This design was run with modified .lib files in place of the original ASAP7 PDK's. Gate delays, capacitances and power were changed (see the excerpt below), so these are not the results of the original ASAP7. The PDK's .lef, .gds and wire RC files are unchanged.

===== src/rtl/oam_dma_arbiter_pkg.sv =====
// Shared typedefs and address defaults for the CPU/OAM-DMA bus arbiter.
// The ALIGN state is only reachable when NESV_DMA_ALIGN_EN is defined.
package oam_dma_arbiter_pkg;

  localparam logic [15:0] DMA_REG_ADDR_DEFAULT  = 16'h4014;
  localparam logic [15:0] OAM_DATA_ADDR_DEFAULT = 16'h2004;
  localparam int          XFER_LEN_DEFAULT      = 256;

  typedef enum logic [2:0] {
    IDLE  = 3'd0,
    HALT  = 3'd1,
    ALIGN = 3'd2,
    READ  = 3'd3,
    WRITE = 3'd4
  } dma_state_t;

  // One bus access as seen by the memory map.
  typedef struct packed {
    logic [15:0] addr;
    logic        rw;
    logic [7:0]  wdata;
  } bus_req_t;

  function automatic bus_req_t make_req(input logic [15:0] addr, input logic rw,
                                        input logic [7:0] wdata);
    bus_req_t r;
    r.addr  = addr;
    r.rw    = rw;
    r.wdata = wdata;
    return r;
  endfunction

endpackage


===== src/rtl/oam_dma_arbiter.sv =====
// Shares the CPU system bus between the 6502 core and the sprite OAM DMA engine.
// Define NESV_DMA_ALIGN_EN to add the odd-cycle ALIGN dummy read before the copy.
module oam_dma_arbiter
  import oam_dma_arbiter_pkg::*;
#(
  parameter logic [15:0] DMA_REG_ADDR  = DMA_REG_ADDR_DEFAULT,
  parameter logic [15:0] OAM_DATA_ADDR = OAM_DATA_ADDR_DEFAULT,
  parameter int          XFER_LEN      = XFER_LEN_DEFAULT
) (
  input  logic        clk,
  input  logic        reset,
  input  logic [15:0] cpu_addr,
  input  logic        cpu_rw,
  input  logic [7:0]  cpu_wdata,
  output logic [7:0]  cpu_rdata,
  output logic        cpu_halt,
  output logic [15:0] bus_addr,
  output logic        bus_rw,
  output logic [7:0]  bus_wdata,
  input  logic [7:0]  bus_rdata,
  output logic        dma_busy
);

  // XFER_LEN is a power of two no larger than 256, so the last index fits in idx.
  localparam logic [7:0] IDX_LAST = 8'(XFER_LEN - 1);

  dma_state_t  state_reg, state_next;
  logic [7:0]  idx_reg;
  logic [7:0]  page_reg;
  logic [7:0]  data_buf_reg;
  logic [15:0] last_addr_reg;
  logic        trigger;
  logic        idx_last;
  bus_req_t    bus_req;

  assign trigger  = (cpu_rw == 1'b0) && (cpu_addr == DMA_REG_ADDR);
  assign idx_last = (idx_reg == IDX_LAST);

`ifdef NESV_DMA_ALIGN_EN
  logic cycle_odd_reg;

  always_ff @(posedge clk) begin
    if (reset) begin
      cycle_odd_reg <= 1'b0;
    end else begin
      cycle_odd_reg <= ~cycle_odd_reg;
    end
  end
`endif

  always_ff @(posedge clk) begin
    if (reset) begin
      state_reg <= IDLE;
    end else begin
      state_reg <= state_next;
    end
  end

  always_comb begin
    state_next = state_reg;
    case (state_reg)
      IDLE: begin
        if (trigger) begin
          state_next = HALT;
        end
      end
      HALT: begin
`ifdef NESV_DMA_ALIGN_EN
        state_next = cycle_odd_reg ? ALIGN : READ;
`else
        state_next = READ;
`endif
      end
      ALIGN:   state_next = READ;
      READ:    state_next = WRITE;
      WRITE:   state_next = idx_last ? IDLE : READ;
      default: state_next = IDLE;
    endcase
  end

  // Re-trigger writes are ignored outside IDLE because only IDLE looks at trigger.
  always_ff @(posedge clk) begin
    if (reset) begin
      idx_reg       <= 8'd0;
      page_reg      <= 8'd0;
      data_buf_reg  <= 8'd0;
      last_addr_reg <= 16'd0;
    end else begin
      case (state_reg)
        IDLE: begin
          last_addr_reg <= cpu_addr;
          if (trigger) begin
            page_reg <= cpu_wdata;
            idx_reg  <= 8'd0;
          end
        end
        READ: begin
          data_buf_reg <= bus_rdata;
        end
        WRITE: begin
          idx_reg <= idx_last ? 8'd0 : idx_reg + 8'd1;
        end
        default: begin
        end
      endcase
    end
  end

  // Bus mux: CPU passes straight through in IDLE; DMA owns the bus otherwise.
  always_comb begin
    bus_req  = make_req(cpu_addr, cpu_rw, cpu_wdata);
    cpu_halt = 1'b0;
    case (state_reg)
      IDLE: begin
      end
      HALT, ALIGN: begin
        bus_req  = make_req(last_addr_reg, 1'b1, 8'd0);
        cpu_halt = 1'b1;
      end
      READ: begin
        bus_req  = make_req({page_reg, idx_reg}, 1'b1, 8'd0);
        cpu_halt = 1'b1;
      end
      WRITE: begin
        bus_req  = make_req(OAM_DATA_ADDR, 1'b0, data_buf_reg);
        cpu_halt = 1'b1;
      end
      default: begin
      end
    endcase
  end

  assign bus_addr  = bus_req.addr;
  assign bus_rw    = bus_req.rw;
  assign bus_wdata = bus_req.wdata;
  assign cpu_rdata = bus_rdata;
  assign dma_busy  = (state_reg != IDLE);

endmodule


===== config.mk =====
export PLATFORM = asap7
export DESIGN_NAME = oam_dma_arbiter
export DESIGN_NICKNAME = d
export VERILOG_FILES = /design/src/rtl/oam_dma_arbiter_pkg.sv /design/src/rtl/oam_dma_arbiter.sv
export SDC_FILE = /design/constraint.sdc
export NUM_CORES = 1
export LEC_CHECK = 0
export ABC_AREA = 0
export BC_NLDM_LIB_FILES = /design/modified/asap7sc7p5t_AO_RVT_FF_nldm_211120.lib /design/modified/asap7sc7p5t_INVBUF_RVT_FF_nldm_220122.lib /design/modified/asap7sc7p5t_OA_RVT_FF_nldm_211120.lib /design/modified/asap7sc7p5t_SIMPLE_RVT_FF_nldm_211120.lib /design/modified/asap7sc7p5t_SEQ_RVT_FF_nldm_220123.lib
export BUFFER_PORTS_ARGS = -buffer_cell BUFx2_ASAP7_75t_R
export CORE_MARGIN = 1
export CORE_UTILIZATION = 31
export CORNER = BC
export DETAILED_ROUTE_END_ITERATION = 10
export GPL_TIMING_DRIVEN = 0
export SLEW_MARGIN = 20
export SYNTH_ARGS = -nofsm -noshare
export SYNTH_HDL_FRONTEND = slang
export SYNTH_SLANG_ARGS = --single-unit

===== constraint.sdc =====
# times in ps, capacitances in fF
create_clock -name clk -period 256 [get_ports clk]
set_clock_uncertainty 5 [all_clocks]
set_input_delay 38.4 -clock clk [delete_from_list [all_inputs] [get_ports clk]]
set_output_delay 38.4 -clock clk [all_outputs]
set_load 2 [all_outputs]

===== asap7_excerpts/config.mk =====
# Some lines of asap7/config.mk
# The design's config.mk overrides what is set with ?=.
export DONT_USE_CELLS          = *x1p*_ASAP7* *xp*_ASAP7*
export DONT_USE_CELLS          += SDF* ICG*
export IO_PLACER_H             ?= M4
export IO_PLACER_V             ?= M5
export MIN_ROUTING_LAYER       ?= M2
export MIN_CLK_ROUTING_LAYER   ?= M4
export MAX_ROUTING_LAYER       ?= M7

===== asap7_excerpts/tech.lef =====
# Some lines of asap7/lef/asap7_tech_1x_201209.lef
LAYER M2
  TYPE ROUTING ;
  DIRECTION HORIZONTAL ;
  WIDTH 0.018 ;
  PITCH 0.045 0.036 ;
END M2
LAYER M3
  TYPE ROUTING ;
  DIRECTION VERTICAL ;
  PITCH 0.036 ;
  WIDTH 0.018 ;
END M3
LAYER M4
  TYPE ROUTING ;
  DIRECTION HORIZONTAL ;
  PITCH 0.048 ;
  WIDTH 0.024 ;
END M4
LAYER M5
  TYPE ROUTING ;
  DIRECTION VERTICAL ;
  PITCH 0.048 ;
  WIDTH 0.024 ;
END M5
LAYER M6
  TYPE ROUTING ;
  DIRECTION HORIZONTAL ;
  PITCH 0.064 ;
  WIDTH 0.032 ;
END M6
LAYER M7
  TYPE ROUTING ;
  DIRECTION VERTICAL ;
  PITCH 0.064 ;
  WIDTH 0.032 ;
  TYPE ROUTING ;
  DIRECTION VERTICAL ;
END M7
# Some lines of asap7/lef/asap7sc7p5t_28_R_1x_220121a.lef
SITE asap7sc7p5t
  CLASS CORE ;
  SIZE 0.054 BY 0.270 ;
END asap7sc7p5t

===== asap7_excerpts/setRC.tcl =====
# Some lines of asap7/setRC.tcl
# Resistance in kohm and capacitance in fF, per um of wire. Final timing uses extracted values instead.
set_layer_rc -layer M2 -resistance 4.62311E-02 -capacitance 1.84542E-01
set_layer_rc -layer M3 -resistance 3.63251E-02 -capacitance 1.53955E-01
set_layer_rc -layer M4 -resistance 2.03083E-02 -capacitance 1.89434E-01
set_layer_rc -layer M5 -resistance 1.93005E-02 -capacitance 1.71593E-01
set_layer_rc -layer M6 -resistance 1.18619E-02 -capacitance 1.76146E-01
set_layer_rc -layer M7 -resistance 1.25311E-02 -capacitance 1.47030E-01
set_wire_rc -signal -resistance 3.23151E-02 -capacitance 1.73323E-01
set_wire_rc -clock -resistance 5.13971E-02 -capacitance 1.44549E-01

===== asap7_excerpts/modified/cells.lib =====
/* Modified .lib (not the original ASAP7 values) */
/* Excerpt of the modified library that the flow read. It holds, for a selection of cell families,
   the type with the most instances after synthesis (run 1). Some cells of the worst setup path
   after layout (run 1) are included. Delay tables are given for some arcs of that path, cut to the
   rows and columns near its slews and loads. Of an arc's conditions, only those that set its delay
   on the path are kept. Further tables are examples, with their first few index points only. All
   files have the units and conditions of the first. Everything else is left out. */
/* /design/modified/asap7sc7p5t_AO_RVT_FF_nldm_211120.lib (modified) */
library (asap7sc7p5t_AO_RVT_FF_nldm_211120) {
  delay_model : table_lookup;
  capacitive_load_unit (1,ff);
  leakage_power_unit : "1pW";
  time_unit : "1ps";
  voltage_unit : "1V";
  nom_voltage : 0.77;
  lu_table_template (delay_template_7x7_x1) {
    variable_1 : input_net_transition;
    variable_2 : total_output_net_capacitance;
  }
  cell (AO221x1_ASAP7_75t_R) {
    area : 0.1458;
    pin (Y) {
      direction : output;
      function : "(A1 * A2) + (B1 * B2) + (C)";
      timing () {
        related_pin : "B2";
        timing_sense : positive_unate;
        timing_type : combinational;
        when : "(A1 * !A2 * B1 * !C)";
        cell_fall (delay_template_7x7_x1) {
          index_1 ("10, 20, 40");
          index_2 ("0.72, 1.44");
          values ( \
            "18.3063, 20.5712", \
            "20.8973, 23.15", \
            "25.1615, 27.4484" \
          );
        }
      }
    }
    pin (A1) {
      direction : input;
      capacitance : 0.508666;
      rise_capacitance : 0.501374;
      fall_capacitance : 0.508666;
    }
    pin (A2) {
      direction : input;
      capacitance : 0.475506;
      rise_capacitance : 0.472747;
      fall_capacitance : 0.475506;
    }
    pin (B1) {
      direction : input;
      capacitance : 0.553322;
      rise_capacitance : 0.553308;
      fall_capacitance : 0.553322;
    }
    pin (B2) {
      direction : input;
      capacitance : 0.521458;
      rise_capacitance : 0.521458;
      fall_capacitance : 0.516536;
    }
    pin (C) {
      direction : input;
      capacitance : 0.51838;
      rise_capacitance : 0.510887;
      fall_capacitance : 0.51838;
    }
  }
  cell (AO22x1_ASAP7_75t_R) {
    area : 0.13122;
    leakage_power () {
      value : 52.4706;
    }
    pin (Y) {
      direction : output;
      function : "(A1 * A2) + (B1 * B2)";
    }
    pin (A1) {
      direction : input;
      capacitance : 0.402667;
      rise_capacitance : 0.402667;
      fall_capacitance : 0.40244;
    }
    pin (A2) {
      direction : input;
      capacitance : 0.43756;
      rise_capacitance : 0.432188;
      fall_capacitance : 0.43756;
    }
    pin (B1) {
      direction : input;
      capacitance : 0.426301;
      rise_capacitance : 0.426301;
      fall_capacitance : 0.421265;
    }
    pin (B2) {
      direction : input;
      capacitance : 0.452145;
      rise_capacitance : 0.452145;
      fall_capacitance : 0.451585;
    }
  }
}
/* /design/modified/asap7sc7p5t_INVBUF_RVT_FF_nldm_220122.lib (modified) */
library (asap7sc7p5t_INVBUF_RVT_FF_nldm_211120) {
  lu_table_template (delay_template_7x7_x1) {
    variable_1 : input_net_transition;
    variable_2 : total_output_net_capacitance;
  }
  power_lut_template (power_template_7x7_x1) {
    variable_1 : input_transition_time;
    variable_2 : total_output_net_capacitance;
  }
  cell (BUFx2_ASAP7_75t_R) {
    area : 0.0729;
    leakage_power () {
      value : 47.8382;
    }
    pin (Y) {
      direction : output;
      function : "A";
      timing () {
        related_pin : "A";
        timing_sense : positive_unate;
        timing_type : combinational;
        cell_fall (delay_template_7x7_x1) {
          index_1 ("5, 10");
          index_2 ("1.44, 2.88, 5.76");
          values ( \
            "16.476, 19.1948, 23.8878", \
            "18.4906, 21.2115, 25.8685" \
          );
        }
      }
      internal_power () {
        related_pin : "A";
        rise_power (power_template_7x7_x1) {
          index_1 ("5, 10");
          index_2 ("1.44, 2.88");
          values ( \
            "0.313177, 0.327469", \
            "0.303803, 0.316247" \
          );
        }
      }
    }
    pin (A) {
      direction : input;
      capacitance : 0.478945;
      rise_capacitance : 0.478945;
      fall_capacitance : 0.478666;
    }
  }
  cell (INVx1_ASAP7_75t_R) {
    area : 0.04374;
    leakage_power () {
      value : 26.093;
    }
    pin (Y) {
      direction : output;
      function : "!A";
      timing () {
        related_pin : "A";
        timing_sense : negative_unate;
        timing_type : combinational;
        cell_rise (delay_template_7x7_x1) {
          index_1 ("20, 40, 80");
          index_2 ("2.88, 5.76");
          values ( \
            "18.3247, 26.9928", \
            "24.4424, 34.8938", \
            "32.9015, 46.9718" \
          );
        }
      }
    }
    pin (A) {
      direction : input;
      capacitance : 0.533298;
      rise_capacitance : 0.533269;
      fall_capacitance : 0.533298;
    }
  }
}
/* /design/modified/asap7sc7p5t_OA_RVT_FF_nldm_211120.lib (modified) */
library (asap7sc7p5t_OA_RVT_FF_nldm_211120) {
  lu_table_template (delay_template_7x7_x1) {
    variable_1 : input_net_transition;
    variable_2 : total_output_net_capacitance;
  }
  power_lut_template (power_template_7x7_x1) {
    variable_1 : input_transition_time;
    variable_2 : total_output_net_capacitance;
  }
  cell (OA211x2_ASAP7_75t_R) {
    area : 0.11664;
    leakage_power () {
      value : 63.7246;
    }
    pin (Y) {
      direction : output;
      function : "(A1 * B * C) + (A2 * B * C)";
      timing () {
        related_pin : "A1";
        timing_sense : positive_unate;
        timing_type : combinational;
        cell_rise (delay_template_7x7_x1) {
          index_1 ("5, 10, 20");
          index_2 ("1.44, 2.88, 5.76");
          values ( \
            "16.4551, 18.907, 22.9565", \
            "17.6619, 20.0324, 24.1013", \
            "19.9853, 22.4133, 26.467" \
          );
        }
      }
      internal_power () {
        related_pin : "C";
        when : "(!A1 * A2 * B)";
        rise_power (power_template_7x7_x1) {
          index_1 ("5, 10, 20");
          index_2 ("1.44, 2.88");
          values ( \
            "0.222521, 0.228338", \
            "0.220458, 0.226078", \
            "0.217896, 0.222645" \
          );
        }
      }
    }
    pin (A1) {
      direction : input;
      capacitance : 0.465403;
      rise_capacitance : 0.46151;
      fall_capacitance : 0.465403;
    }
    pin (A2) {
      direction : input;
      capacitance : 0.49056;
      rise_capacitance : 0.490258;
      fall_capacitance : 0.49056;
    }
    pin (B) {
      direction : input;
      capacitance : 0.375835;
      rise_capacitance : 0.375835;
      fall_capacitance : 0.37005;
    }
    pin (C) {
      direction : input;
      capacitance : 0.384644;
      rise_capacitance : 0.384644;
      fall_capacitance : 0.377662;
    }
  }
}
/* /design/modified/asap7sc7p5t_SIMPLE_RVT_FF_nldm_211120.lib (modified) */
library (asap7sc7p5t_SIMPLE_RVT_FF_nldm_250407) {
  lu_table_template (delay_template_7x7) {
    variable_1 : input_net_transition;
    variable_2 : total_output_net_capacitance;
  }
  cell (AND2x2_ASAP7_75t_R) {
    area : 0.08748;
    cell_leakage_power : 84.0783;
    leakage_power () {
      value : 84.0783;
    }
    pin (Y) {
      direction : output;
      function : "(A * B)";
      timing () {
        related_pin : "A";
        timing_sense : positive_unate;
        timing_type : combinational;
        cell_rise (delay_template_7x7) {
          index_1 ("5, 10, 20");
          index_2 ("1.44, 2.88");
          values ( \
            "9.96866, 11.6756", \
            "10.634, 12.3393", \
            "11.8215, 13.5359" \
          );
        }
      }
    }
    pin (A) {
      direction : input;
      capacitance : 0.441111;
      rise_capacitance : 0.441111;
      fall_capacitance : 0.432304;
    }
    pin (B) {
      direction : input;
      capacitance : 0.450069;
      rise_capacitance : 0.449388;
      fall_capacitance : 0.450069;
    }
  }
  cell (MAJx2_ASAP7_75t_R) {
    area : 0.13122;
    cell_leakage_power : 131.059;
    leakage_power () {
      value : 131.059;
    }
    pin (Y) {
      direction : output;
      function : "(A * B) + (A * C) + (B * C)";
      timing () {
        related_pin : "A";
        timing_sense : positive_unate;
        timing_type : combinational;
        cell_rise (delay_template_7x7) {
          index_1 ("5, 10");
          index_2 ("1.44, 2.88");
          values ( \
            "12.5593, 14.5024", \
            "13.6509, 15.591" \
          );
        }
      }
    }
    pin (A) {
      direction : input;
      capacitance : 0.580878;
      rise_capacitance : 0.580878;
      fall_capacitance : 0.580609;
    }
    pin (B) {
      direction : input;
      capacitance : 1.10062;
      rise_capacitance : 1.09089;
      fall_capacitance : 1.10062;
    }
    pin (C) {
      direction : input;
      capacitance : 0.947813;
      rise_capacitance : 0.945569;
      fall_capacitance : 0.947813;
    }
  }
  cell (NAND2x1_ASAP7_75t_R) {
    area : 0.08748;
    cell_leakage_power : 51.116;
    leakage_power () {
      value : 51.116;
    }
    pin (Y) {
      direction : output;
      function : "(!A) + (!B)";
      timing () {
        related_pin : "A";
        timing_sense : negative_unate;
        timing_type : combinational;
        cell_rise (delay_template_7x7) {
          index_1 ("5, 10, 20");
          index_2 ("0.72, 1.44, 2.88");
          values ( \
            "8.99573, 11.3184, 15.8332", \
            "10.897, 13.2335, 17.7791", \
            "14.2614, 17.0414, 21.7662" \
          );
        }
      }
    }
    pin (A) {
      direction : input;
      capacitance : 0.766076;
      rise_capacitance : 0.766076;
      fall_capacitance : 0.74217;
    }
    pin (B) {
      direction : input;
      capacitance : 0.76719;
      rise_capacitance : 0.766047;
      fall_capacitance : 0.76719;
    }
  }
  cell (NOR2x1_ASAP7_75t_R) {
    area : 0.08748;
    cell_leakage_power : 28.4412;
    leakage_power () {
      value : 28.4412;
    }
    pin (Y) {
      direction : output;
      function : "(!A * !B)";
    }
    pin (A) {
      direction : input;
      capacitance : 1.03497;
      rise_capacitance : 1.00011;
      fall_capacitance : 1.03497;
    }
    pin (B) {
      direction : input;
      capacitance : 1.04898;
      rise_capacitance : 1.04898;
      fall_capacitance : 1.04712;
    }
  }
  cell (NOR2x2_ASAP7_75t_R) {
    area : 0.1458;
    pin (Y) {
      direction : output;
      function : "(!A * !B)";
      timing () {
        related_pin : "A";
        timing_sense : negative_unate;
        timing_type : combinational;
        cell_fall (delay_template_7x7) {
          index_1 ("20, 40, 80");
          index_2 ("5.76, 11.52, 23.04");
          values ( \
            "13.1726, 18.5215, 29.0532", \
            "17.0252, 23.3927, 34.099", \
            "22.1954, 30.5457, 43.6784" \
          );
        }
      }
    }
    pin (A) {
      direction : input;
      capacitance : 2.00289;
      rise_capacitance : 1.93684;
      fall_capacitance : 2.00289;
    }
    pin (B) {
      direction : input;
      capacitance : 2.11525;
      rise_capacitance : 2.11525;
      fall_capacitance : 2.11124;
    }
  }
  cell (OR4x1_ASAP7_75t_R) {
    area : 0.10206;
    cell_leakage_power : 36.1938;
    leakage_power () {
      value : 36.1938;
    }
    pin (Y) {
      direction : output;
      function : "(A) + (B) + (C) + (D)";
      timing () {
        related_pin : "A";
        timing_sense : positive_unate;
        timing_type : combinational;
        cell_rise (delay_template_7x7) {
          index_1 ("5, 10, 20");
          index_2 ("0.72, 1.44, 2.88");
          values ( \
            "11.8815, 14.3348, 18.9356", \
            "13.5792, 16.0354, 20.6496", \
            "15.9194, 18.4245, 23.0781" \
          );
        }
      }
    }
    pin (A) {
      direction : input;
      capacitance : 0.650361;
      rise_capacitance : 0.650361;
      fall_capacitance : 0.648826;
    }
    pin (B) {
      direction : input;
      capacitance : 0.607509;
      rise_capacitance : 0.596123;
      fall_capacitance : 0.607509;
    }
    pin (C) {
      direction : input;
      capacitance : 0.606211;
      rise_capacitance : 0.593669;
      fall_capacitance : 0.606211;
    }
    pin (D) {
      direction : input;
      capacitance : 0.624139;
      rise_capacitance : 0.610503;
      fall_capacitance : 0.624139;
    }
  }
  cell (XOR2x2_ASAP7_75t_R) {
    area : 0.16038;
    cell_leakage_power : 96.2092;
    leakage_power () {
      value : 96.2092;
    }
    pin (Y) {
      direction : output;
      function : "(A * !B) + (!A * B)";
      timing () {
        related_pin : "A";
        timing_sense : non_unate;
        timing_type : combinational;
        cell_rise (delay_template_7x7) {
          index_1 ("5, 10, 20");
          index_2 ("1.44, 2.88, 5.76");
          values ( \
            "21.1238, 23.4879, 27.5124", \
            "22.4656, 24.8335, 28.8571", \
            "24.7992, 27.1691, 31.1953" \
          );
        }
      }
    }
    pin (A) {
      direction : input;
      capacitance : 0.786703;
      rise_capacitance : 0.725788;
      fall_capacitance : 0.786703;
    }
    pin (B) {
      direction : input;
      capacitance : 0.854575;
      rise_capacitance : 0.854575;
      fall_capacitance : 0.849408;
    }
  }
}
/* /design/modified/asap7sc7p5t_SEQ_RVT_FF_nldm_220123.lib (modified) */
library (asap7sc7p5t_SEQ_RVT_FF_nldm_220123) {
  lu_table_template (delay_template_7x7) {
    variable_1 : input_net_transition;
    variable_2 : total_output_net_capacitance;
  }
  power_lut_template (passive_power_template_7x1) {
    variable_1 : input_transition_time;
  }
  cell (DFFHQNx1_ASAP7_75t_R) {
    area : 0.2916;
    leakage_power () {
      value : 103.982;
    }
    pin (QN) {
      direction : output;
      function : "IQN";
      timing () {
        related_pin : "CLK";
        timing_sense : non_unate;
        timing_type : rising_edge;
        cell_fall (delay_template_7x7) {
          index_1 ("20, 40, 80");
          index_2 ("2.88, 5.76, 11.52");
          values ( \
            "32.9795, 39.3601, 50.0112", \
            "35.8019, 42.1823, 52.8259", \
            "39.5248, 45.9109, 56.5428" \
          );
        }
      }
    }
    pin (CLK) {
      direction : input;
      capacitance : 0.381067;
      rise_capacitance : 0.377738;
      fall_capacitance : 0.381067;
      internal_power () {
        when : "(!D * !QN)";
        fall_power (passive_power_template_7x1) {
          index_1 ("5, 10, 20");
          values ( \
            "0.970818, 0.962981, 0.956007" \
          );
        }
      }
    }
    pin (D) {
      direction : input;
      capacitance : 0.453585;
      rise_capacitance : 0.453585;
      fall_capacitance : 0.452057;
    }
    ff (IQN,IQNN) {
      clocked_on : "CLK";
      next_state : "!D";
    }
  }
}

Results with the modified .lib:
Use of the excerpt's cells after synthesis (run 1)
Cells by type: BUFx2 (count 60, area 4.374 um^2); DFFHQNx1 (count 43, area 12.539 um^2); INVx1 (count 40, area 1.750 um^2); OA211x2 (count 39, area 4.549 um^2); NAND2x1 (count 30, area 2.624 um^2); AO22x1 (count 22, area 2.887 um^2); OR4x1 (count 14, area 1.429 um^2); AND2x2 (count 14, area 1.225 um^2); NOR2x1 (count 10, area 0.875 um^2); AO221x1 (count 4, area 0.583 um^2); MAJx2 (count 2, area 0.262 um^2); XOR2x2 (count 1, area 0.160 um^2); other types (23) (count 99, area 12.218 um^2); total (count 378, area 45.475 um^2).

Cell delays on the worst setup path of the routed design (run 1)
With extracted wires. A load is pins plus wire; the timer also models wire resistance, so a delay can differ from the table's value at that load.

Path kind: register to output. Clock arrival at the launching flip-flop: 50.8 ps.

Arc by arc: DFFHQNx1 (timing arc CLK->QN, edges rise->fall, wire delay to the input 0.0 ps, slew at the input 22.5 ps, load 4.30 fF, arc delay 36.3 ps); INVx1 (timing arc A->Y, edges fall->rise, wire delay to the input 0.4 ps, slew at the input 23.9 ps, load 3.38 fF, arc delay 21.0 ps); BUFx3 (timing arc A->Y, edges rise->rise, wire delay to the input 0.1 ps, slew at the input 28.9 ps, load 9.32 fF, arc delay 30.1 ps); NOR2x2 (timing arc A->Y, edges rise->fall, wire delay to the input 2.9 ps, slew at the input 30.0 ps, load 9.85 fF, arc delay 18.8 ps); AO221x1 (timing arc B2->Y, edges fall->fall, wire delay to the input 1.2 ps, slew at the input 30.5 ps, load 0.85 fF, arc delay 23.5 ps); BUFx2 (timing arc A->Y, edges fall->fall, wire delay to the input 0.1 ps, slew at the input 8.6 ps, load 2.12 fF, arc delay 19.1 ps).

Data arrival time: 204.6 ps. Data required time: 212.6 ps. Slack: 8.0 ps.

Results with the modified .lib:
==> flow_summary.toml, run 1 <==
[outcome]
status = "finished, final reports clean"

[route]
ant_nets = 0
drc = 0
dr.pass1.iters = 4
drtIter0Drc = 79
wl_per_cell_um = 2.22
num_vias = 3768
wl_mm = 1.20
vias_per_cell = 6.96

[placement]
dp_hpwl_um = 926
port_buffers = 68
dp_cells = 534
routabilityCongestion = 0.548

[pwr]
clkPwrFrac_pct = 15.9
switching_share_pct = 28.0
p_comb_share_pct = 44.4
p_switching_uw = 281
p_seq_share_pct = 39.7
powerDensity_nw_per_um2 = 18500
cellLeakagePower_uw = 0.0221
internal_power_uw = 720
ir_drop_mv = 3.62

[clock_network]
cts.clk_slew.worst_paths_ps = 23
cts_max_level = 2
clk_latency_ps = 52
clock_path_buffers = 2
cts.sinks = 43
cts_root_buf = "BUFx4"
numCtsBuffers = 5
cts_tree = "done"

[floorplanning]
die_area_um2 = 199
num_rows = 44
die_x_um = 14.1
core_area_um2 = 143
start_util_pct = 31.8
io_pins = 70
die_y_um = 14.1

[logic_synthesis]
synth_area_leader_cell = "DFFHQNx1"
netlist_instances = 378
seq_area_frac_synth_pct = 27.6
avgSynthCellArea_um2 = 0.120
synthesis.area_um2 = 45.5
synth_nets = 413
synth_top_area_share_pct = 27.6
ys_types = 35
yosys_warnings = 1
synth.area.top_cells = "DFFHQNx1 (28%), OA211x2 (10%), BUFx2 (9.6%), AO22x1 (6.3%), NAND2x1 (5.8%)"
synth-seq-cells = 43

[setup_path]
path_max_fanout = 10
endpoint_kind = "output pin"
crit_chain = "INVx1, BUFx3, NOR2x2, AO221x1, BUFx2"
cp.required_ps = 213
path_buf_inv = 3
slowest_stage = "DFFHQNx1"
path_class = "reg2out"
slowest_delay_ps = 36
arrival_ps = 205
critPathLaunchType = "flop"
crit_family = "buffers and inverters"

[global_routing]
grt_max_degree = 20
overflow = 0
grt_pass1_wl_mm = 1.85
grt_pass1_vias = 3657
grt_util_all_layers_pct = 7.44

[final_layout]
instances_no_fill = 541
drive_gt1_share_pct = 52.3
n_fill_cell = 734
n_antenna_cell = 0
largest_reg_flops = 16
postLayoutCoreUtil_pct = 37.8
areaGrowthSynthToFinish_pct = 18.8
nets = 487

[timing]
holdWs_ps = 14.9
tightest_slew_ps = 53.3
finalHoldViolCount = 0
min_period_ps = 248
finalSetupViolCount = 0
slew_violations = 0
max_freq_mhz = 4030
rsz0062_at_grt = "no"
post-route-period-util_pct = 96.9
maxSlewHeadroom_pct = 83.4
finalSetupTns_ps = 0

[worst_hold_path]
hold_class = "in2reg"

[job]
max_cap_viol_count = 0
-- cells in the final DEF (no fill, tap or decap), types with 2 or more instances in the layout --
| master | netlist | layout |
|---|---|---|
| AO22x1 | 22 | 22 |
| AND2x2 | 14 | 14 |
| OA21x2 | 14 | 14 |
| OR5x1 | 3 | 3 |
| NOR2x1 | 10 | 8 |
| INVx4 | 0 | 2 |
| AOI21x1 | 2 | 2 |
| INVx1 | 40 | 39 |
| BUFx2 | 60 | 125 |
| NOR3x1 | 3 | 3 |
| OR2x2 | 2 | 2 |
| AND3x1 | 9 | 9 |
| AO221x1 | 4 | 4 |
| OAI21x1 | 3 | 3 |
| BUFx3 | 3 | 4 |
| OA211x2 | 39 | 39 |
| BUFx4 | 0 | 5 |
| MAJx2 | 2 | 2 |
| DFFHQNx1 | 43 | 41 |
| AO32x1 | 2 | 2 |
| OR3x1 | 6 | 6 |
| AND4x1 | 4 | 4 |
| BUFx6f | 9 | 10 |
| OR4x1 | 14 | 14 |
| DFFHQNx2 | 0 | 2 |
| AOI221x1 | 10 | 10 |
| AO21x1 | 15 | 15 |
| OA31x2 | 5 | 5 |
| NAND2x1 | 30 | 29 |
| OR4x2 | 2 | 2 |
| NOR2x2 | 0 | 2 |
-- cell usage after synthesis --
master and count:
AO21x1 15, OR3x1 6, AO31x2 1, AND5x1 1
INVx3 1, NAND2x1 30, AOI21x1 2, OA211x2 39
AOI22x1 1, BUFx6f 9, AND4x1 4, OR4x2 2
AND3x4 1, OAI21x1 3, BUFx5 1, AO221x1 4
AND3x1 9, OR3x2 1, DFFHQNx1 43, OA31x2 5
INVx1 40, MAJx2 2, OA21x2 14, OR4x1 14
XOR2x2 1, AOI221x1 10, NOR3x1 3, NOR2x1 10
AO22x1 22, OR2x2 2, BUFx3 3, AO32x1 2
OR5x1 3, BUFx2 60, AND2x2 14
-- worst min-delay path, delay by kind of cell --
family | cells | cell delay (ps)
and+or+nand+nor | 1 | 8
buffers and inverters | 2 | 34
-- kinds of logic after synthesis --
kind of cell    Yosys count  synth area share (%)
fa+ha+maj                 2                 0.577
xor+xnor                  1                 0.353
buf+inv                 114                  17.3
flops                    43                  27.6
compound gates          118                  33.2
simple gates            100                  21.0
-- area by class of cell --
class                           count  area [um2]  area share [%]
Timing Repair Buffer               71        5.21            9.64
Clock inverter                      3       0.277           0.513
Multi-Input combinational cell    221        25.2            46.7
Tap cell                           88        2.57            4.75
Sequential cell                    43        12.6            23.3
Inverter                           41        1.84            3.40
Buffer                             69        5.83            10.8
Clock buffer                        5       0.510           0.945
-- routing by layer --
metal | part of all wire (%) | GRT usage (%) | routed length, um
M6 | 0 | 0 | 0
M5 | 3.8 | 1.84 | 45
M3 | 48 | 15.4 | 570
M7 | 0 | 0 | 0
M4 | 8.8 | 2.35 | 106
M2 | 40 | 16.4 | 477
-- timing repair --
action                                  in CTS  in global routing
gates cloned                                 0                  0
hold buffers                                 1                  0
resized for setup                            5                  5
hold endpoints to repair                     1                  0
endpoints found under the setup margin      22                 14
pin swaps                                    1                  0
setup buffers                                1                  1
-- per-stage QoR --
| step | setup WS (ps) | cell area [um2] | power, uW |
|---|---|---|---|
| 3_3_place_gp | 11.0 | 53.0 | 841 |
| 5_1_grt | 0.784 | 54.0 | 1030 |
| 3_5_place_dp | 12.6 | 53.0 | 844 |
| 2_1_floorplan | 46.8 | 45.5 | 722 |
| 4_1_cts | 0.0496 | 54.0 | 1000 |
| 6_report | 8.01 | 54.0 | 1000 |
-- power by group through the flow --
stage | clock network (uW) | registers, uW | logic, uW
after global placement | 0 | 405 | 435
final | 159 | 397 | 444
after global routing | 168 | 399 | 460
after detailed placement | 0 | 406 | 439
after floorplan | 0 | 403 | 319
after CTS | 161 | 392 | 448
-- path summary, 6_finish.rpt --
path | from | slack (ps) | end | cells past startpoint
worst min-delay path | reset | 15 | state_reg[2]$_SDFFE_PP0P_ | 3
worst max-delay path | state_reg[2]$_SDFFE_PP0P_ | 8 | bus_addr[2] | 5
worst max register to register | state_reg[1]$_SDFFE_PP0P_ | 46 | page_reg[0]$_SDFFE_PP0P_ | 7
worst min register to register | idx_reg[7]$_SDFFE_PP0P_ | 38 | idx_reg[7]$_SDFFE_PP0P_ | 3
No activity file was read; power rests on OpenSTA's default activity.
==> inputs of run 2 (changes only) <==
--- a/config.mk
+++ b/config.mk
@@ -5,7 +5,7 @@
 export SDC_FILE = /design/constraint.sdc
 export NUM_CORES = 1
 export LEC_CHECK = 0
-export ABC_AREA = 0
+export ABC_AREA = 1
 export BC_NLDM_LIB_FILES = /design/modified/asap7sc7p5t_AO_RVT_FF_nldm_211120.lib /design/modified/asap7sc7p5t_INVBUF_RVT_FF_nldm_220122.lib /design/modified/asap7sc7p5t_OA_RVT_FF_nldm_211120.lib /design/modified/asap7sc7p5t_SIMPLE_RVT_FF_nldm_211120.lib /design/modified/asap7sc7p5t_SEQ_RVT_FF_nldm_220123.lib
 export BUFFER_PORTS_ARGS = -buffer_cell BUFx2_ASAP7_75t_R
 export CORE_MARGIN = 1
Results with the modified .lib:
==> run 2 against run 1 <==
  * Synthesized area shrank 17%
  * Combinational power decreased by 81%
  * Power shrank 41%
  * Clock power grew 8%
  * Final area down 12%
  * Sequential share of layout area up 3.1 points
  * Sequential power down 15%
  * Hold slack worse by 13 ps
  * Via count decreased by 22%
  * Die area decreased by 14%
  * Final cell count shrank 11%
==> flow_summary.toml, run 2 <==
[timing]
tightest_slew_ps = 59.5
slew_violations = 0
finalSetupTns_ps = 0
max_freq_mhz = 4010
finalHoldViolCount = 0
post-route-period-util_pct = 97.4
min_period_ps = 249
maxSlewHeadroom_pct = 81.4
rsz0062_at_grt = "no"
finalSetupViolCount = 0

[logic_synthesis]
ys.flop_type = "DFFHQNx1"
synthTopCellsByCount = "INVx1 (47), DFFHQNx1 (43), OA21x2 (34)"
synth_top_area_share_pct = 33.1
yosys_warnings = 1
synth-seq-cells = 43
yosysMostFrequentCell = "INVx1"
avgSynthCellArea_um2 = 0.123
ys_types = 28
netlist_instances = 308
synth.area.top_cells = "DFFHQNx1 (33%), OA21x2 (9.2%), INVx1 (5.4%), AND3x1 (5.3%), OAI21x1 (5.2%)"
seq_area_frac_synth_pct = 33.1
synth_area_leader_cell = "DFFHQNx1"
synth_nets = 343
synth-async-reset-ratio_pct = 0
synthesis.area_um2 = 37.9

[global_routing]
grtUsagem2_pct = 14.7
grt_pass1_vias = 2724
grt_pass1_wl_mm = 1.32
overflow = 0
grt_busiest_layer = "M2"
grt_max_degree = 15
m3_usage_pct = 11.3
grt_use_m4_pct = 2.19
grt_util_all_layers_pct = 6.13

[final_layout]
final_common_cell = "BUFx2"
largest_reg_flops = 16
instances_no_fill = 484
n_antenna_cell = 0
regArea_um2 = 12.6
multi_input_area_um2 = 19.7
n_fill_cell = 658
mostFrequentLayoutCells = "BUFx2 (96), INVx1 (47), DFFHQNx1 (42), OA21x2 (34), AND3x1 (23)"
drive_gt1_share_pct = 51.2
areaGrowthSynthToFinish_pct = 26.0
nets = 438

[pwr]
internal_power_uw = 488
p_seq_share_pct = 57.2
powerDensity_nw_per_um2 = 12400
ir_drop_mv = 4.46
clkPwrFrac_pct = 29.0
p_switching_uw = 106
cellLeakagePower_uw = 0.0201
finalPower_uw = 594
p_comb_share_pct = 13.9
switching_share_pct = 17.8

[setup_path]
rr_startpoint = "state_reg[2]$_SDFFE_PP0P_"
path_max_fanout = 10
critPathLaunchType = "flop"
path_class = "reg2out"
ff2ff_setup_slack_ps = 96
cp.required_ps = 213
reg2reg_to = "idx_reg[4]$_SDFFE_PP0P_"
endpoint_kind = "output pin"
arrival_ps = 206
ff2ff_path_depth = 7
cp-startpoint = "state_reg[1]$_SDFFE_PP0P_"
endpoint = "bus_addr[13]"

[route]
route.m3.wl_um = 385
wl_um = 854
num_vias = 2949
m4WireLength_um = 72
vias_per_cell = 6.09
drc = 0
drtIter0Drc = 54
wl_m2_um = 362
ant_nets = 0
dr.pass1.iters = 4
wl_per_cell_um = 1.76

[placement]
port_buffers = 68
dp_hpwl_um = 657
dp_cells = 456
routabilityCongestion = 0.529

[floorplanning]
die_x_um = 13.0
num_rows = 40
die_area_um2 = 170
io_pins = 70
start_util_pct = 31.8
die_y_um = 13.0
core_area_um2 = 119

[outcome]
status = "finished, final reports clean"

[clock_network]
cts_tree = "done"
cts.clk_slew.worst_paths_ps = 22
cts.sinks = 43
numCtsBuffers = 5
cts_root_buf = "BUFx4"
clk_latency_ps = 51
cts_max_level = 2
clock_path_buffers = 2

[job]
max_cap_viol_count = 0

[worst_hold_path]
hold_class = "in2reg"
run 2: cell count changes in the layout (fill, tap and decap cells not counted), moves of 9 or more:
cell | before | now
OR4x1 | 14 | 0
AND3x1 | 9 | 23
NAND2x1 | 29 | 16
AOI221x1 | 10 | 0
BUFx2 | 125 | 96
OA21x2 | 14 | 34
AO22x1 | 22 | 0
OA211x2 | 39 | 8
NOR2x1 | 8 | 17
OAI21x1 | 3 | 17
run 2: cells by family after synthesis:
group / after synthesis / synth area share (%)
AO/OA/AOI/OAI: 101 / 31.3
buffers and inverters: 83 / 14.9
AND/OR/NAND/NOR: 77 / 19.1
flip-flops: 43 / 33.1
XOR/XNOR: 3 / 1.27
adder cells (fa/ha/maj): 1 / 0.347
run 2: layout make-up:
cell class	count	area share (%)
well taps	80	4.89
multi-input cells	182	41.3
clock buffers	6	1.44
repair buffers	88	13.9
flip-flops and latches	43	26.3
plain buffers	32	6.88
inverters	51	4.92
clock inverters	2	0.367
run 2: what timing repair did:
action,in CTS,in global routing
endpoints found under the setup margin,0,11
setup buffers,0,11
gates resized for setup,0,1
hold endpoints to repair,3,8
hold buffers,1,8
run 2: worst min-delay path by stage:
stage	startpoint	endpoint	slack, ps	cells after the start
global placement	page_reg[3]$_SDFFE_PP0P_	page_reg[3]$_SDFFE_PP0P_	30	3
floorplan	page_reg[5]$_SDFFE_PP0P_	page_reg[5]$_SDFFE_PP0P_	29	3
CTS	cpu_addr[14]	last_addr_reg[14]$_SDFFE_PP0P_	0.05	2
detailed placement	page_reg[3]$_SDFFE_PP0P_	page_reg[3]$_SDFFE_PP0P_	31	3
finish	cpu_addr[10]	last_addr_reg[10]$_SDFFE_PP0P_	2	2
global route	cpu_addr[15]	last_addr_reg[15]$_SDFFE_PP0P_	0.1	2
run 2: layer usage:
layer / vias up / part of all wire (%)
M3: 150 / 45
M1: 1206 / -
M4: 40 / 8.4
M7: - / 0
M5: 0 / 4.0
M2: 1553 / 42
M6: 0 / 0
run 2: power groups by stage:
stage	registers (uW)	clock network, uW	logic [uW]
final	339	172	82.2
after global placement	353	0	78.6
after CTS	339	176	79.7
after detailed placement	353	0	79.0
after global routing	340	183	85.9
after floorplan	353	0	43.2
run 2: per-stage QoR:
stage / instance area [um2] / hold slack (ps) / worst slack, ps / util (%)
2_1_floorplan: 37.8 / 28.8 / 83.0 / -
3_3_place_gp: 45.1 / 30.2 / 58.3 / 37.9
3_5_place_dp: 45.1 / 30.8 / 58.0 / 37.9
4_1_cts: 46.1 / 0.0454 / 2.83 / 38.7
5_1_grt: 47.7 / 0.0978 / 0.586 / 40.1
6_report: 47.7 / 1.60 / 6.71 / 40.1
run 2: worst max-delay path, stage by stage (launching register included):
cell,delay (ps)
DFFHQNx1,36
NAND2x2,22
BUFx12f,20
AND3x4,17
BUFx12f,18
AO221x2,21
BUFx2,18
==> inputs of run 3 (changes only) <==
--- a/config.mk
+++ b/config.mk
@@ -8,11 +8,14 @@
 export ABC_AREA = 1
 export BC_NLDM_LIB_FILES = /design/modified/asap7sc7p5t_AO_RVT_FF_nldm_211120.lib /design/modified/asap7sc7p5t_INVBUF_RVT_FF_nldm_220122.lib /design/modified/asap7sc7p5t_OA_RVT_FF_nldm_211120.lib /design/modified/asap7sc7p5t_SIMPLE_RVT_FF_nldm_211120.lib /design/modified/asap7sc7p5t_SEQ_RVT_FF_nldm_220123.lib
 export BUFFER_PORTS_ARGS = -buffer_cell BUFx2_ASAP7_75t_R
+export CELL_PAD_IN_SITES_DETAIL_PLACEMENT = 0
+export CELL_PAD_IN_SITES_GLOBAL_PLACEMENT = 1
 export CORE_MARGIN = 1
 export CORE_UTILIZATION = 31
 export CORNER = BC
 export DETAILED_ROUTE_END_ITERATION = 10
 export GPL_TIMING_DRIVEN = 0
+export PLACE_DENSITY_LB_ADDON = 0.1
 export SLEW_MARGIN = 20
 export SYNTH_ARGS = -nofsm -noshare
 export SYNTH_HDL_FRONTEND = slang
Results with the modified .lib:
==> run 3 against run 2 <==
  * Wire length up 8.1%
  * Via count up 1.4%
  * First-iteration DRC count down 7.4%
  * Non-clock buffer count up 4
  * Count of clock-buffer cells in the layout up 1
  * Sequential power about the same
  * Critical path type unchanged
  * Largest power group unchanged
==> flow_summary.toml, run 3 (synthesis results as in run 2) <==
[global_routing]
grt_util_all_layers_pct = 6.76
overflow = 0
grt_pass1_vias = 2796
grt_pass1_wl_mm = 1.41
grt_max_degree = 14

[setup_path]
critPathLaunchType = "flop"
endpoint_kind = "output pin"
path_class = "reg2out"
path_max_fanout = 9
arrival_ps = 206
cp.required_ps = 213

[final_layout]
largest_reg_flops = 16
final_common_cell = "BUFx2"
drive_gt1_share_pct = 52.0
n_fill_cell = 660
nets = 442
mostFrequentLayoutCells = "BUFx2 (102), INVx1 (47), DFFHQNx1 (42), OA21x2 (34), AND3x1 (23)"
areaGrowthSynthToFinish_pct = 27.2
n_antenna_cell = 0

[outcome]
status = "finished, final reports clean"

[placement]
routabilityCongestion = 0.517
port_buffers = 68
dp_hpwl_um = 686

[timing]
maxSlewHeadroom_pct = 80.0
slew_violations = 0
holdWs_ps = 2.40
tightest_slew_ps = 63.9
post-route-period-util_pct = 97.3
finalSetupViolCount = 0
min_period_ps = 249
finalHoldViolCount = 0
max_freq_mhz = 4020
finalSetupTns_ps = 0

[floorplanning]
io_pins = 70
start_util_pct = 31.8
core_area_um2 = 119
die_y_um = 13.0
num_rows = 40
die_x_um = 13.0
die_area_um2 = 170

[pwr]
cellLeakagePower_uw = 0.0202
ir_drop_mv = 5.19
powerDensity_nw_per_um2 = 13000

[clock_network]
clk_latency_ps = 52
cts.sinks = 43
cts_max_level = 2
cts.clk_slew.worst_paths_ps = 22
numCtsBuffers = 5
cts_tree = "done"
cts_root_buf = "BUFx4"
clock_path_buffers = 2

[route]
drc = 0
ant_nets = 0
vias_per_cell = 6.13
wl_per_cell_um = 1.89
num_vias = 2990
drtIter0Drc = 50
wl_um = 923
dr.pass1.iters = 4

[job]
max_cap_viol_count = 0

[worst_hold_path]
hold_class = "in2reg"
run 3: cell count changes in the layout (fill, tap and decap cells not counted):
cell	before	now
BUFx12	0	1
BUFx3	12	10
NAND2x2	2	3
BUFx2	96	102
INVx5	1	0
NAND2x1	16	15
run 3: path summary, 6_finish.rpt:
kind	start	to	slack [ps]	depth (start not counted)
hold / removal	cpu_addr[13]	last_addr_reg[13]$_SDFFE_PP0P_	2	2
hold reg to reg	page_reg[5]$_SDFFE_PP0P_	page_reg[5]$_SDFFE_PP0P_	30	3
setup reg to reg	state_reg[1]$_SDFFE_PP0P_	data_buf_reg[4]$_SDFFE_PP0P_	86	7
setup / recovery	state_reg[0]$_SDFFE_PP0P_	bus_addr[10]	7	6
run 3: layout make-up:
type | instances | area (um2) | share of cell area [%]
Buffer | 31 | 3.13 | 6.51
Clock buffer | 7 | 0.919 | 1.91
Clock inverter | 1 | 0.0729 | 0.151
Inverter | 51 | 2.35 | 4.88
Multi-Input combinational cell | 182 | 19.7 | 41.0
Sequential cell | 43 | 12.6 | 26.1
Tap cell | 80 | 2.33 | 4.85
Timing Repair Buffer | 93 | 7.04 | 14.6
run 3: where the power goes:
part           total (uW)  leakage, uW  internal [uW]  switching [uW]
Combinational        84.6       0.0149           53.4            31.2
Sequential            340      0.00487            338            1.14
Clock                 204     0.000458            129            74.6
Total                 628       0.0202            521             107
run 3: routing by layer:
layer	up-vias	track usage, %	wire length, um
M1	1214	-	-
M2	1601	16.0	403
M3	138	12.4	411
M4	37	2.64	71
M5	0	2.19	36
M6	0	0	0
M7	-	0	0
run 3: per-stage QoR:
stage               total power (uW)  utilization, %  setup slack (ps)  instance area (um2)  instances
floorplan                        396               -              83.0                 37.8        308
global placement                 432            37.9              57.9                 45.1        456
detailed placement               432            37.9              58.1                 45.1        456
CTS                              626            38.9             0.869                 46.3        466
global route                     643            40.5             -1.05                 48.1        488
finish                           628            40.5              7.02                 48.1        488
run 3: critical path, stage by stage (launching register included):
cell and delay [ps]:
DFFHQNx1 36, NAND2x2 22, BUFx12f 20, AND3x4 18, BUFx6f 18, AO221x2 20
BUFx2 18
run 3: what timing repair did:
| item | 4_1_cts | 5_1_grt |
|---|---|---|
| gates resized for setup | 0 | 4 |
| setup endpoints to repair | 0 | 12 |
| hold buffers | 2 | 13 |
| hold endpoints to repair | 8 | 13 |
| setup buffers | 0 | 9 |
